### src/rtl/fifo_pkg.sv
// Shared constants and occupancy encoding for the FIFO read-side stream logic.
package fifo_pkg;

    localparam int unsigned FIFO_BITWIDTH = 8;
    localparam int unsigned BEATCNT_W     = 16;

    typedef enum logic [1:0] {
        OCC_EMPTY = 2'd0,
        OCC_ONE   = 2'd1,
        OCC_TWO   = 2'd2
    } occ_e;

endpackage

### src/rtl/fifo_skid_buf.sv
// Two-entry head/skid word store; head is always the oldest word and the one presented.
module fifo_skid_buf
    import fifo_pkg::*;
#(
    parameter int unsigned Width = FIFO_BITWIDTH
) (
    input  logic             clk_i,
    input  logic             rst_i,
    input  logic             clr_i,
    input  logic             capture_i,
    input  logic [Width-1:0] cap_data_i,
    input  logic             fire_i,
    output logic [Width-1:0] head_o,
    output logic             valid_o,
    output logic [1:0]       occ_o
);

    occ_e             occ_q;
    logic             valid_q;
    logic [Width-1:0] head_q;
    logic [Width-1:0] skid_q;

    always_ff @(posedge clk_i) begin
        if (rst_i) begin
            occ_q   <= OCC_EMPTY;
            valid_q <= 1'b0;
            head_q  <= '0;
            skid_q  <= '0;
        end else if (clr_i) begin
            // head_q is deliberately kept so the output word does not change on a flush
            occ_q   <= OCC_EMPTY;
            valid_q <= 1'b0;
        end else begin
            case (occ_q)
                OCC_EMPTY: begin
                    if (capture_i) begin
                        head_q  <= cap_data_i;
                        occ_q   <= OCC_ONE;
                        valid_q <= 1'b1;
                    end
                end
                OCC_ONE: begin
                    if (fire_i && capture_i) begin
                        head_q <= cap_data_i;
                    end else if (fire_i) begin
                        occ_q   <= OCC_EMPTY;
                        valid_q <= 1'b0;
                    end else if (capture_i) begin
                        skid_q <= cap_data_i;
                        occ_q  <= OCC_TWO;
                    end
                end
                OCC_TWO: begin
                    // Credit gating means a capture here always coincides with a fire
                    if (fire_i) begin
                        head_q <= skid_q;
                        if (capture_i) begin
                            skid_q <= cap_data_i;
                        end else begin
                            occ_q <= OCC_ONE;
                        end
                    end
                end
                default: begin
                    occ_q   <= OCC_EMPTY;
                    valid_q <= 1'b0;
                end
            endcase
        end
    end

    assign head_o  = head_q;
    assign valid_o = valid_q;
    assign occ_o   = occ_q;

endmodule

### src/rtl/fifo_stream_reader.sv
// Drains a registered-output FIFO into a valid/ready stream at one word per cycle.
// Defining FIFO_RD_STATS_EN adds the oBeatCnt fire counter.
module fifo_stream_reader
    import fifo_pkg::*;
#(
    parameter int unsigned BITWIDTH = FIFO_BITWIDTH
) (
    input  logic                iClk,
    input  logic                iRst,
    input  logic                iClr,
    input  logic                iFifoEmpty,
    input  logic [BITWIDTH-1:0] iFifoData,
    output logic                oFifoEnR,
    output logic                oValid,
    output logic [BITWIDTH-1:0] oData,
    input  logic                iReady,
    output logic [1:0]          oOcc
`ifdef FIFO_RD_STATS_EN
    ,
    output logic [BEATCNT_W-1:0] oBeatCnt
`endif
);

    logic       inflight_q;
    logic       inflight_d;
    logic       fire;
    logic       has_credit;
    logic [2:0] committed;
    logic [1:0] occ;
    logic       valid;

    assign fire = valid & iReady;

    // Pop only while occupied + in-flight words, less this cycle's fire, stay below two
    assign committed  = {1'b0, occ} + {2'b00, inflight_q};
    assign has_credit = committed < (3'd2 + {2'b00, fire});

    assign oFifoEnR   = ~iFifoEmpty & ~iClr & ~iRst & has_credit;
    assign inflight_d = oFifoEnR;

    always_ff @(posedge iClk) begin
        if (iRst || iClr) begin
            inflight_q <= 1'b0;
        end else begin
            inflight_q <= inflight_d;
        end
    end

    fifo_skid_buf #(
        .Width (BITWIDTH)
    ) u_skid_buf (
        .clk_i      (iClk),
        .rst_i      (iRst),
        .clr_i      (iClr),
        .capture_i  (inflight_q),
        .cap_data_i (iFifoData),
        .fire_i     (fire),
        .head_o     (oData),
        .valid_o    (valid),
        .occ_o      (occ)
    );

    assign oValid = valid;
    assign oOcc   = occ;

`ifdef FIFO_RD_STATS_EN
    logic [BEATCNT_W-1:0] beat_cnt_q;

    always_ff @(posedge iClk) begin
        if (iRst || iClr) begin
            beat_cnt_q <= '0;
        end else if (fire) begin
            beat_cnt_q <= beat_cnt_q + 1'b1;
        end
    end

    assign oBeatCnt = beat_cnt_q;
`endif

endmodule

### config.mk
export PLATFORM = asap7
export DESIGN_NAME = fifo_stream_reader
export DESIGN_NICKNAME = d
export VERILOG_FILES = /design/src/rtl/fifo_pkg.sv /design/src/rtl/fifo_skid_buf.sv /design/src/rtl/fifo_stream_reader.sv
export SDC_FILE = /design/constraint.sdc
export NUM_CORES = 1
export LEC_CHECK = 0
export ABC_AREA = 1
export BUFFER_PORTS_ARGS = -buffer_cell BUFx4_ASAP7_75t_R
export CELL_PAD_IN_SITES_DETAIL_PLACEMENT = 1
export CELL_PAD_IN_SITES_GLOBAL_PLACEMENT = 1
export CORE_ASPECT_RATIO = 0.75
export CORE_MARGIN = 1
export CORE_UTILIZATION = 32
export CORNER = BC
export CTS_CLUSTER_SIZE = 40
export DETAILED_ROUTE_END_ITERATION = 8
export HOLD_SLACK_MARGIN = 15.0
export PLACE_DENSITY = 0.66
export SLEW_MARGIN = 40
export SYNTH_ARGS = -nofsm -noshare
export SYNTH_HDL_FRONTEND = slang
export SYNTH_SLANG_ARGS = --single-unit
### constraint.sdc
# times in ps, capacitances in fF
create_clock -name iClk -period 340 [get_ports iClk]
set_input_delay 68 -clock iClk [delete_from_list [all_inputs] [get_ports iClk]]
set_output_delay 68 -clock iClk [all_outputs]
set_load 1 [all_outputs]
==> out/metrics.cfg, run 1 <==
[synth]
synth.top_cell.area_share=0.2795
async_reset_ff_frac=0
ys_warn_count=1
seq_area_frac_synth=0.2795
synth.cell_area_um2=20.86
synth_area_leaders=DFFHQNx1 28%, NAND3x1 14%, AOI21x1 13%, OAI21x1 11%, NAND2x1 7.5%
synth.avg_cell_area_um2=0.1346
synth_top_flop_cell=DFFHQNx1
yosysTopAreaCell=DFFHQNx1
ys_ff_latch=20
synth.distinct_cells=22
synthCells=155
synth_nets=168

[global_route]
grt-busiest-layer=M2
grt_pass1_wl_um=606
grt_overflow=0
grtUsagem4=0.02396
grt_use_m2=0.1108
grt_use_total=0.04780
m3_usage=0.08249
grt_start_max_net_pins=20
grt_pass1_vias=1332

[worst_setup_path]
start_kind=register
timing.rr.end=u_skid_buf.skid_q[2]
arrival_ps=197
crit_start=u_skid_buf.occ_o[0]
critPathSlowestCell=DFFHQNx1
rr_worst_depth=5
rrSetupSlack_ps=100
cp_max_fo=9
crit_chain=AND2x2 > AO21x1 > OA211x2 > BUFx4
worstSetupPathType=reg2out
timing.rr.start=u_skid_buf.occ_o[0]
end_kind=output pin
max_stage_delay_ps=71
worst_ep_required_time_ps=272

[clock_tree]
clk_path_buf_depth=2
cts_buffers=3
cts_sinks=20
root_buffer=BUFx2
post_cts_hold_buffer_count=0
cts_tree=built
cts-resized-gates=0
path_clk_slew_ps=26
h-tree-depth=1
postCtsSetupBuffers=0
clk_latency_ps=35

[sta]
slew_headroom=0.6072
finalCritPeriodShare=0.7801
rsz0062_at_grt=no
setup_slack_ps=74.78
slew_viol_final=0
finalCriticalPeriod_ps=265.2
finalSetupTns_ps=0
finalSetupViolations=0
worst_pin_slew_ps=125.7
finalHoldViolCount=0
fin_skew_ps=2.490
fmax_ghz=3.770

[floorplanning]
die-width_um=11.32
coreArea_um2=62.69
start_util=0.3328
rows=25
io-pin-count=25
die_y_um=8.992
die_area_um2=101.8

[drt]
drt-total-wl_um=360
firstDrtPassIters=3
vias=1312
drt_iter0_markers=21
via_per_inst=5.857
antenna_left=0
drc=0
wl_per_cell_um=1.607

[power]
p_leak_uw=0.01470
power.density_nw_per_um2=7226
ir_worst_vdd_mv=1.921

[cells_and_area]
layout.nets=188
n_antenna_cell=0
final_util=0.3805
areaGrowthSynthToFinish_pct=14.33
ff_latch_area_um2=5.832
drive_gt1_frac=0.2701
fill_cells=371
multiInputGateArea_um2=12.77

[place]
place_ws_ps=87.22
dp_hpwl_um=289.6
gp_congestion=0.5194
port_buffers=24

[worst_hold_path]
min_from=u_skid_buf.head_o[7]
worstHoldEndpoint=u_skid_buf.head_o[7]
hold_class=reg2reg
hold_depth=3

[status]
status=finished clean

[job]
drv_cap=0

area by class of cell:
cell class                 instances  share of cell area
clock buffer                       4             0.01406
inverter                          17             0.03851
multi-input combinational        108              0.5355
sequential                        20              0.2445
tap                               50             0.06112
timing repair buffer              25              0.1064
cell families (layout without fill, tap and decap cells):
logic type | after synthesis | in the layout | share of synthesized area
buf+inv | 27 | 46 | 0.1083
compound gates | 55 | 55 | 0.2935
flops | 20 | 20 | 0.2795
simple gates | 53 | 53 | 0.3187
Yosys cell counts (3+ instances only):
cell type	n
AO21x1	10
AOI21x1	23
BUFx4f	3
BUFx6f	4
DFFHQNx1	20
INVx1	11
INVx2	5
NAND2x1	18
NAND2x2	3
NAND3x1	18
NOR2x1	4
NOR2x2	3
OAI21x1	20
registers in the layout, indices dropped and copies added (netlist names):
name / flops
u_skid_buf.occ_o: 2
u_skid_buf.skid_q: 8
u_skid_buf.valid_o: 1
inflight_q: 1
u_skid_buf.head_o: 8
report_power, final:
| group | switching, uW | total, uW | internal (uW) |
|---|---|---|---|
| Clock | 29.2 | 48.3 | 19.1 |
| Combinational | 18.5 | 31.9 | 13.4 |
| Sequential | 1.76 | 92.2 | 90.4 |
| Total | 49.5 | 172 | 123 |
cell usage in the layout (no fill, tap or decap):
| cell | instances |
|---|---|
| INVx8 | 1 |
| NAND2x2 | 3 |
| AO21x1 | 10 |
| NAND2x1 | 18 |
| INVx2 | 5 |
| BUFx4 | 24 |
| DFFHQNx1 | 20 |
| NOR2x2 | 3 |
| OA211x2 | 2 |
| INVx1 | 11 |
| AND3x1 | 1 |
| AOI21x1 | 23 |
| BUFx4f | 1 |
| BUFx2 | 3 |
| OAI21x1 | 20 |
| NAND3x2 | 1 |
| NOR3x1 | 2 |
| NAND3x1 | 18 |
| NOR2x1 | 4 |
| OR2x2 | 1 |
| AND2x2 | 2 |
| BUFx3 | 1 |
worst max-delay path by stage:
| stage | to | slack [ps] | cells past startpoint |
|---|---|---|---|
| final | oFifoEnR | 75 | 4 |
| after global routing | oFifoEnR | 69 | 4 |
| after CTS | oFifoEnR | 75 | 4 |
| after detailed placement | oFifoEnR | 87 | 5 |
| after global placement | oFifoEnR | 89 | 5 |
| after floorplan | oFifoEnR | 121 | 4 |
routing by layer:
layer  vias up  routed length (um)
M1         553                   -
M2         704                 154
M3          37                 169
M4          18                  23
M5           0                  13
M6           0                   0
M7           -                   0
per-stage QoR:
step	std cells	total power, uW	hold slack (ps)	instance area (um2)
after floorplan	155	118.2	44.53	20.86
after global placement	220	127.6	43.38	23.52
after detailed placement	220	128.0	43.69	23.52
after CTS	224	173.6	44.68	23.85
after global routing	224	177.2	46.47	23.85
final	224	172.4	44.08	23.85
critical path, delay by kind of cell, from the launching register on:
kind	cells	cell delay, ps
flops	1	71
buf+inv	1	19
compound gates	2	41
simple gates	1	30
Note: power is estimated with default switching activity, not from simulation.
==> inputs of run 2 (changes only) <==
--- a/config.mk
+++ b/config.mk
@@ -5,7 +5,7 @@
 export SDC_FILE = /design/constraint.sdc
 export NUM_CORES = 1
 export LEC_CHECK = 0
-export ABC_AREA = 1
+export ABC_AREA = 0
 export BUFFER_PORTS_ARGS = -buffer_cell BUFx4_ASAP7_75t_R
 export CELL_PAD_IN_SITES_DETAIL_PLACEMENT = 1
 export CELL_PAD_IN_SITES_GLOBAL_PLACEMENT = 1
@@ -16,7 +16,7 @@
 export CTS_CLUSTER_SIZE = 40
 export DETAILED_ROUTE_END_ITERATION = 8
 export HOLD_SLACK_MARGIN = 15.0
-export PLACE_DENSITY = 0.66
+export PLACE_DENSITY = 0.71
 export SLEW_MARGIN = 40
 export SYNTH_ARGS = -nofsm -noshare
 export SYNTH_HDL_FRONTEND = slang
==> constraint.sdc (replaced) <==
# times in ps, capacitances in fF
create_clock -name iClk -period 230 [get_ports iClk]
set_input_delay 46 -clock iClk [delete_from_list [all_inputs] [get_ports iClk]]
set_output_delay 46 -clock iClk [all_outputs]
set_load 1 [all_outputs]
==> run 2 against run 1 <==
Register-to-register slack worse by 54 ps. Critical endpoint unchanged. Utilization up 2.0 points. Clock power increased by 46%. Largest power group unchanged. Critical path type unchanged. Design area is 13% lower. Setup slack worse by 66 ps. Hold slack lost 4.9 ps.
==> out/metrics.cfg, run 2 <==
[sta]
finalCritPeriodShare=0.9599
fmax_ghz=4.530
finalCriticalPeriod_ps=220.8
rsz0062_at_grt=no
worst_pin_slew_ps=60.64
fin_skew_ps=2.931
finalSetupViolations=0
finalSetupTns_ps=0
slew_headroom=0.8105
finalHoldViolCount=0
slew_viol_final=0

[drt]
wl_per_cell_um=1.757
drc=0
drt-total-wl_um=376
via_per_inst=6.262
vias=1340
antenna_left=0
drt_iter0_markers=32
firstDrtPassIters=4

[synth]
ys_warn_count=1
ys_ff_latch=20
synthCells=144
yosysTopAreaCell=DFFHQNx1
synth_nets=157
seq_area_frac_synth=0.3428
synth_area_leaders=DFFHQNx1 34%, OA211x2 19%, AO21x1 11%, AOI211x1 8.2%, INVx1 7.7%
synth_top_flop_cell=DFFHQNx1
synth.top_cell.area_share=0.3428
synthTopCellsByCount=30 x INVx1, 27 x OA211x2, 22 x AO21x1
synth.avg_cell_area_um2=0.1182
synth.cell_area_um2=17.02
yosysMostFrequentCell=INVx1
synth.distinct_cells=18
async_reset_ff_frac=0

[worst_setup_path]
worstSetupPathType=reg2out
start_kind=register
max_stage_delay_ps=44
timing.rr.end=u_skid_buf.head_o[7]
critPathSlowestCell=DFFHQNx1
arrival_ps=175
rrSetupSlack_ps=45
rr_worst_depth=5
crit_chain=INVx2 > AND3x1 > OA211x2 > AND2x2 > BUFx4
timing.rr.start=u_skid_buf.occ_o[1]
cp_max_fo=7
end_kind=output pin
worst_ep_required_time_ps=184

[place]
port_buffers=24
gp_congestion=0.5297
placed_cells=209
dp_hpwl_um=295.8

[power]
p_leak_uw=0.01299
clockPowerShare=0.292
power.density_nw_per_um2=11630
ir_worst_vdd_mv=3.075
p_sw_frac=0.2495
p_seq_frac=0.556
internal_power_uw=181.6
power_switching_uw=60.38
comb_power_share=0.152

[floorplanning]
start_util=0.3274
rows=23
die-width_um=10.42
io-pin-count=25
coreArea_um2=51.98
die_y_um=8.314
die_area_um2=86.62

[clock_tree]
clk_latency_ps=35
clk_path_buf_depth=2
cts_sinks=20
cts_buffers=3
h-tree-depth=1
path_clk_slew_ps=27
cts_tree=built
root_buffer=BUFx2
post_cts_hold_buffer_count=0

[global_route]
grt_start_max_net_pins=18
grt_overflow=0
grt_use_total=0.05605
grt_pass1_wl_um=618
grt_pass1_vias=1351

[cells_and_area]
fin_cells=214
layout_common_cells=29 x INVx1, 27 x OA211x2, 24 x BUFx4
fill_cells=345
drive_gt1_frac=0.4167
layout_commonest_cell=INVx1
n_antenna_cell=0
final_util=0.4006
layout.nets=182
areaGrowthSynthToFinish_pct=22.36

[worst_hold_path]
hold_depth=3
hold_class=in2reg
min_from=iRst
worstHoldEndpoint=u_skid_buf.occ_o[1]

[status]
status=finished clean

[job]
drv_cap=0

[run 2: changes by cell type in the layout (fill, tap and decap cells not counted), sizes merged, moves of 8 or more]
cell    change
AOI21      -23
OAI21      -18
INV        +14
NAND2      -19
OA211      +25
AOI211      +8
NAND3      -19
AO21       +12
[run 2: final cells by class]
cell class	instances	area [um2]	share of cell area
clock buffers	4	0.3353	0.01611
inverters	31	1.414	0.06793
multi-input cells	85	9.098	0.4370
flip-flops and latches	20	5.832	0.2801
well taps	46	1.341	0.06443
repair buffers	28	2.799	0.1345
[run 2: timing repair]
action | 4_1_cts | 5_1_grt
gates cloned | 0 | 0
resized for setup | 1 | 0
setup buffers | 0 | 1
endpoints found under the setup margin | 1 | 1
[run 2: power by group through the flow]
stage                     sequential (uW)  combinational, uW  clock (uW)
final                                 135               36.7        70.7
after global placement                140               36.0           0
after global routing                  135               38.5        75.3
after detailed placement              140               36.6           0
after floorplan                       140               22.6           0
after CTS                             135               36.6        71.3
[run 2: critical path: cells and delay by family, from the launching register on]
kind / cells / cell delay (ps)
flip-flops: 1 / 44
AND/OR/NAND/NOR: 2 / 40
buffers and inverters: 2 / 32
AO/OA/AOI/OAI: 1 / 23
[run 2: worst max-delay path by stage]
stage	depth (start not counted)	slack (ps)	startpoint	endpoint
5_1_grt	5	4	u_skid_buf.valid_o	oFifoEnR
3_3_place_gp	5	43	u_skid_buf.valid_o	oFifoEnR
6_report	5	9	u_skid_buf.valid_o	oFifoEnR
2_1_floorplan	4	53	iRst	oFifoEnR
3_5_place_dp	5	40	u_skid_buf.valid_o	oFifoEnR
4_1_cts	5	4	u_skid_buf.valid_o	oFifoEnR
[run 2: cell families (layout without fill, tap and decap cells)]
family / after synthesis / in the layout / synth area share
buffers and inverters: 39 / 63 / 0.1225
and+or+nand+nor: 23 / 23 / 0.1217
AOI/OAI and AO/OA: 62 / 62 / 0.4130
DFF: 20 / 20 / 0.3428
[run 2: stage by stage]
stage | total power (uW) | hold WS (ps) | setup WS, ps | instance area, um2
finish | 242.0 | 39.20 | 9.227 | 20.82
global route | 248.6 | 38.30 | 4.081 | 20.82
CTS | 242.7 | 38.93 | 3.865 | 20.73
detailed placement | 176.6 | 40.28 | 39.71 | 20.38
global placement | 176.0 | 40.13 | 43.07 | 20.38
floorplan | 162.5 | 39.04 | 53.44 | 17.01
[run 2: per-layer routing]
layer	track usage	routed length, um	vias to the layer above
M1	-	-	546
M2	0.1256	167	719
M3	0.1070	164	59
M4	0.02134	29	16
M5	0.01910	14	0
M6	0	0	0
M7	0	0	-
==> inputs of run 3 (changes only) <==
--- a/config.mk
+++ b/config.mk
@@ -17,6 +17,7 @@
 export DETAILED_ROUTE_END_ITERATION = 8
 export HOLD_SLACK_MARGIN = 15.0
 export PLACE_DENSITY = 0.71
+export SETUP_SLACK_MARGIN = 10.0
 export SLEW_MARGIN = 40
 export SYNTH_ARGS = -nofsm -noshare
 export SYNTH_HDL_FRONTEND = slang
==> run 3 against run 2 <==
Cell count is 0.93% higher. Critical path depth is the same. Non-clock buffer count up 2. Sequential power is essentially flat. Via count increased by 1.1%. Clock skew increased by 0.18 ps. Total power grew 0.55%. Count of clock-buffer cells in the layout is the same. Largest power group unchanged. Utilization up 0.70 points. Clock power hardly changed. Critical endpoint unchanged.
==> out/metrics.cfg, run 3 (synthesized netlist as in run 2, its figures left out) <==
[floorplanning]
die-width_um=10.42
start_util=0.3274
coreArea_um2=51.98
die_area_um2=86.62
io-pin-count=25
rows=23
die_y_um=8.314

[global_route]
grt_overflow=0
grt_pass1_wl_um=623
grt_pass1_vias=1362
grt_start_max_net_pins=18
grt_use_total=0.05664

[drt]
wl_m4_um=28
m2_length_um=172
drc=0
vias=1355
via_per_inst=6.273
drt-total-wl_um=389
wl_per_cell_um=1.801
antenna_left=0
drt_iter0_markers=27
firstDrtPassIters=3
m3_wirelength_um=174

[cells_and_area]
layout.nets=184
multiInputGateArea_um2=9.273
drive_gt1_frac=0.4294
layout_commonest_cell=INVx1
layout_common_cells=29 x INVx1, 27 x OA211x2, 23 x BUFx4
areaGrowthSynthToFinish_pct=24.51
n_antenna_cell=0
ff_latch_area_um2=5.832
fill_cells=343

[worst_setup_path]
start_kind=register
rrSetupSlack_ps=45
timing.rr.start=u_skid_buf.occ_o[1]
end_kind=output pin
cp_max_fo=7
rr_worst_depth=5
crit_start=u_skid_buf.valid_o
crit_end=oFifoEnR
worstSetupPathType=reg2out
worst_ep_required_time_ps=184
timing.rr.end=u_skid_buf.head_o[7]
arrival_ps=170

[place]
dp_hpwl_um=295.8
gp_congestion=0.5297
port_buffers=24

[status]
status=finished clean

[sta]
slew_viol_final=0
timing.hold.ws_ps=38.91
rsz0062_at_grt=no
fmax_ghz=4.625
worst_pin_slew_ps=60.50
fin_skew_ps=3.115
slew_headroom=0.8109
finalSetupViolations=0
finalHoldViolCount=0
finalSetupTns_ps=0
finalCritPeriodShare=0.9400
finalCriticalPeriod_ps=216.2

[power]
power.density_nw_per_um2=11490
ir_worst_vdd_mv=3.078
p_leak_uw=0.01345

[clock_tree]
root_buffer=BUFx2
path_clk_slew_ps=27
clk_latency_ps=35
cts_sinks=20
clk_path_buf_depth=2
cts_buffers=3
cts_tree=built
h-tree-depth=1

[job]
drv_cap=0

[worst_hold_path]
hold_class=in2reg
hold_depth=3

run 3: changes by cell type in the layout (fill, tap and decap cells not counted), sizes merged:
cell and delta:
BUF +2
run 3: metrics by stage:
stage / instances / setup WS (ps) / cell area [um2] / total power, uW / utilization
6_report: 216 / 13.81 / 21.18 / 243.4 / 0.4076
5_1_grt: 216 / 9.615 / 21.18 / 249.7 / 0.4076
4_1_cts: 214 / 11.83 / 20.94 / 243.2 / 0.4028
3_5_place_dp: 209 / 39.71 / 20.38 / 176.6 / 0.3921
3_3_place_gp: 209 / 43.07 / 20.38 / 176.0 / 0.3921
2_1_floorplan: 144 / 53.44 / 17.01 / 162.5 / -
run 3: final cells by class:
type                       instances  share of cell area
inverter                          31             0.06676
clock buffer                       4             0.01583
timing repair buffer              30              0.1411
sequential                        20              0.2753
tap                               46             0.06332
multi-input combinational         85              0.4377
run 3: report_power, final:
| group | internal, uW | switching, uW |
|---|---|---|
| sequential | 133 | 1.80 |
| combinational | 21.2 | 16.6 |
| clock | 28.2 | 42.6 |
| total | 182 | 61.0 |
run 3: worst min path at each step:
stage,start,endpoint,slack [ps]
5_1_grt,iRst,u_skid_buf.occ_o[1],38
6_report,iRst,u_skid_buf.occ_o[1],39
2_1_floorplan,u_skid_buf.skid_q[0],u_skid_buf.skid_q[0],39
4_1_cts,iRst,u_skid_buf.occ_o[1],39
3_5_place_dp,u_skid_buf.skid_q[1],u_skid_buf.skid_q[1],40
3_3_place_gp,u_skid_buf.skid_q[0],u_skid_buf.skid_q[0],40
run 3: repair_timing:
action | CTS | global route
gates resized for setup | 2 | 2
hold buffers | 0 | 0
endpoints found under the setup margin | 1 | 1
pin swaps | 0 | 2
setup buffers | 1 | 2
run 3: critical path, cell delays in order (launching register included):
cell and delay (ps):
DFFHQNx1 46, INVx2 14, AND3x4 24, OA211x2 24, AND2x4 14, BUFx4f 12
run 3: per-layer routing:
layer,vias to the layer above,part of all wire,global-route usage
M5,0,0.033,0.01910
M7,-,0,0
M4,16,0.072,0.02134
M6,0,0,0
M2,733,0.44,0.1252
M1,550,-,-
M3,56,0.45,0.1100
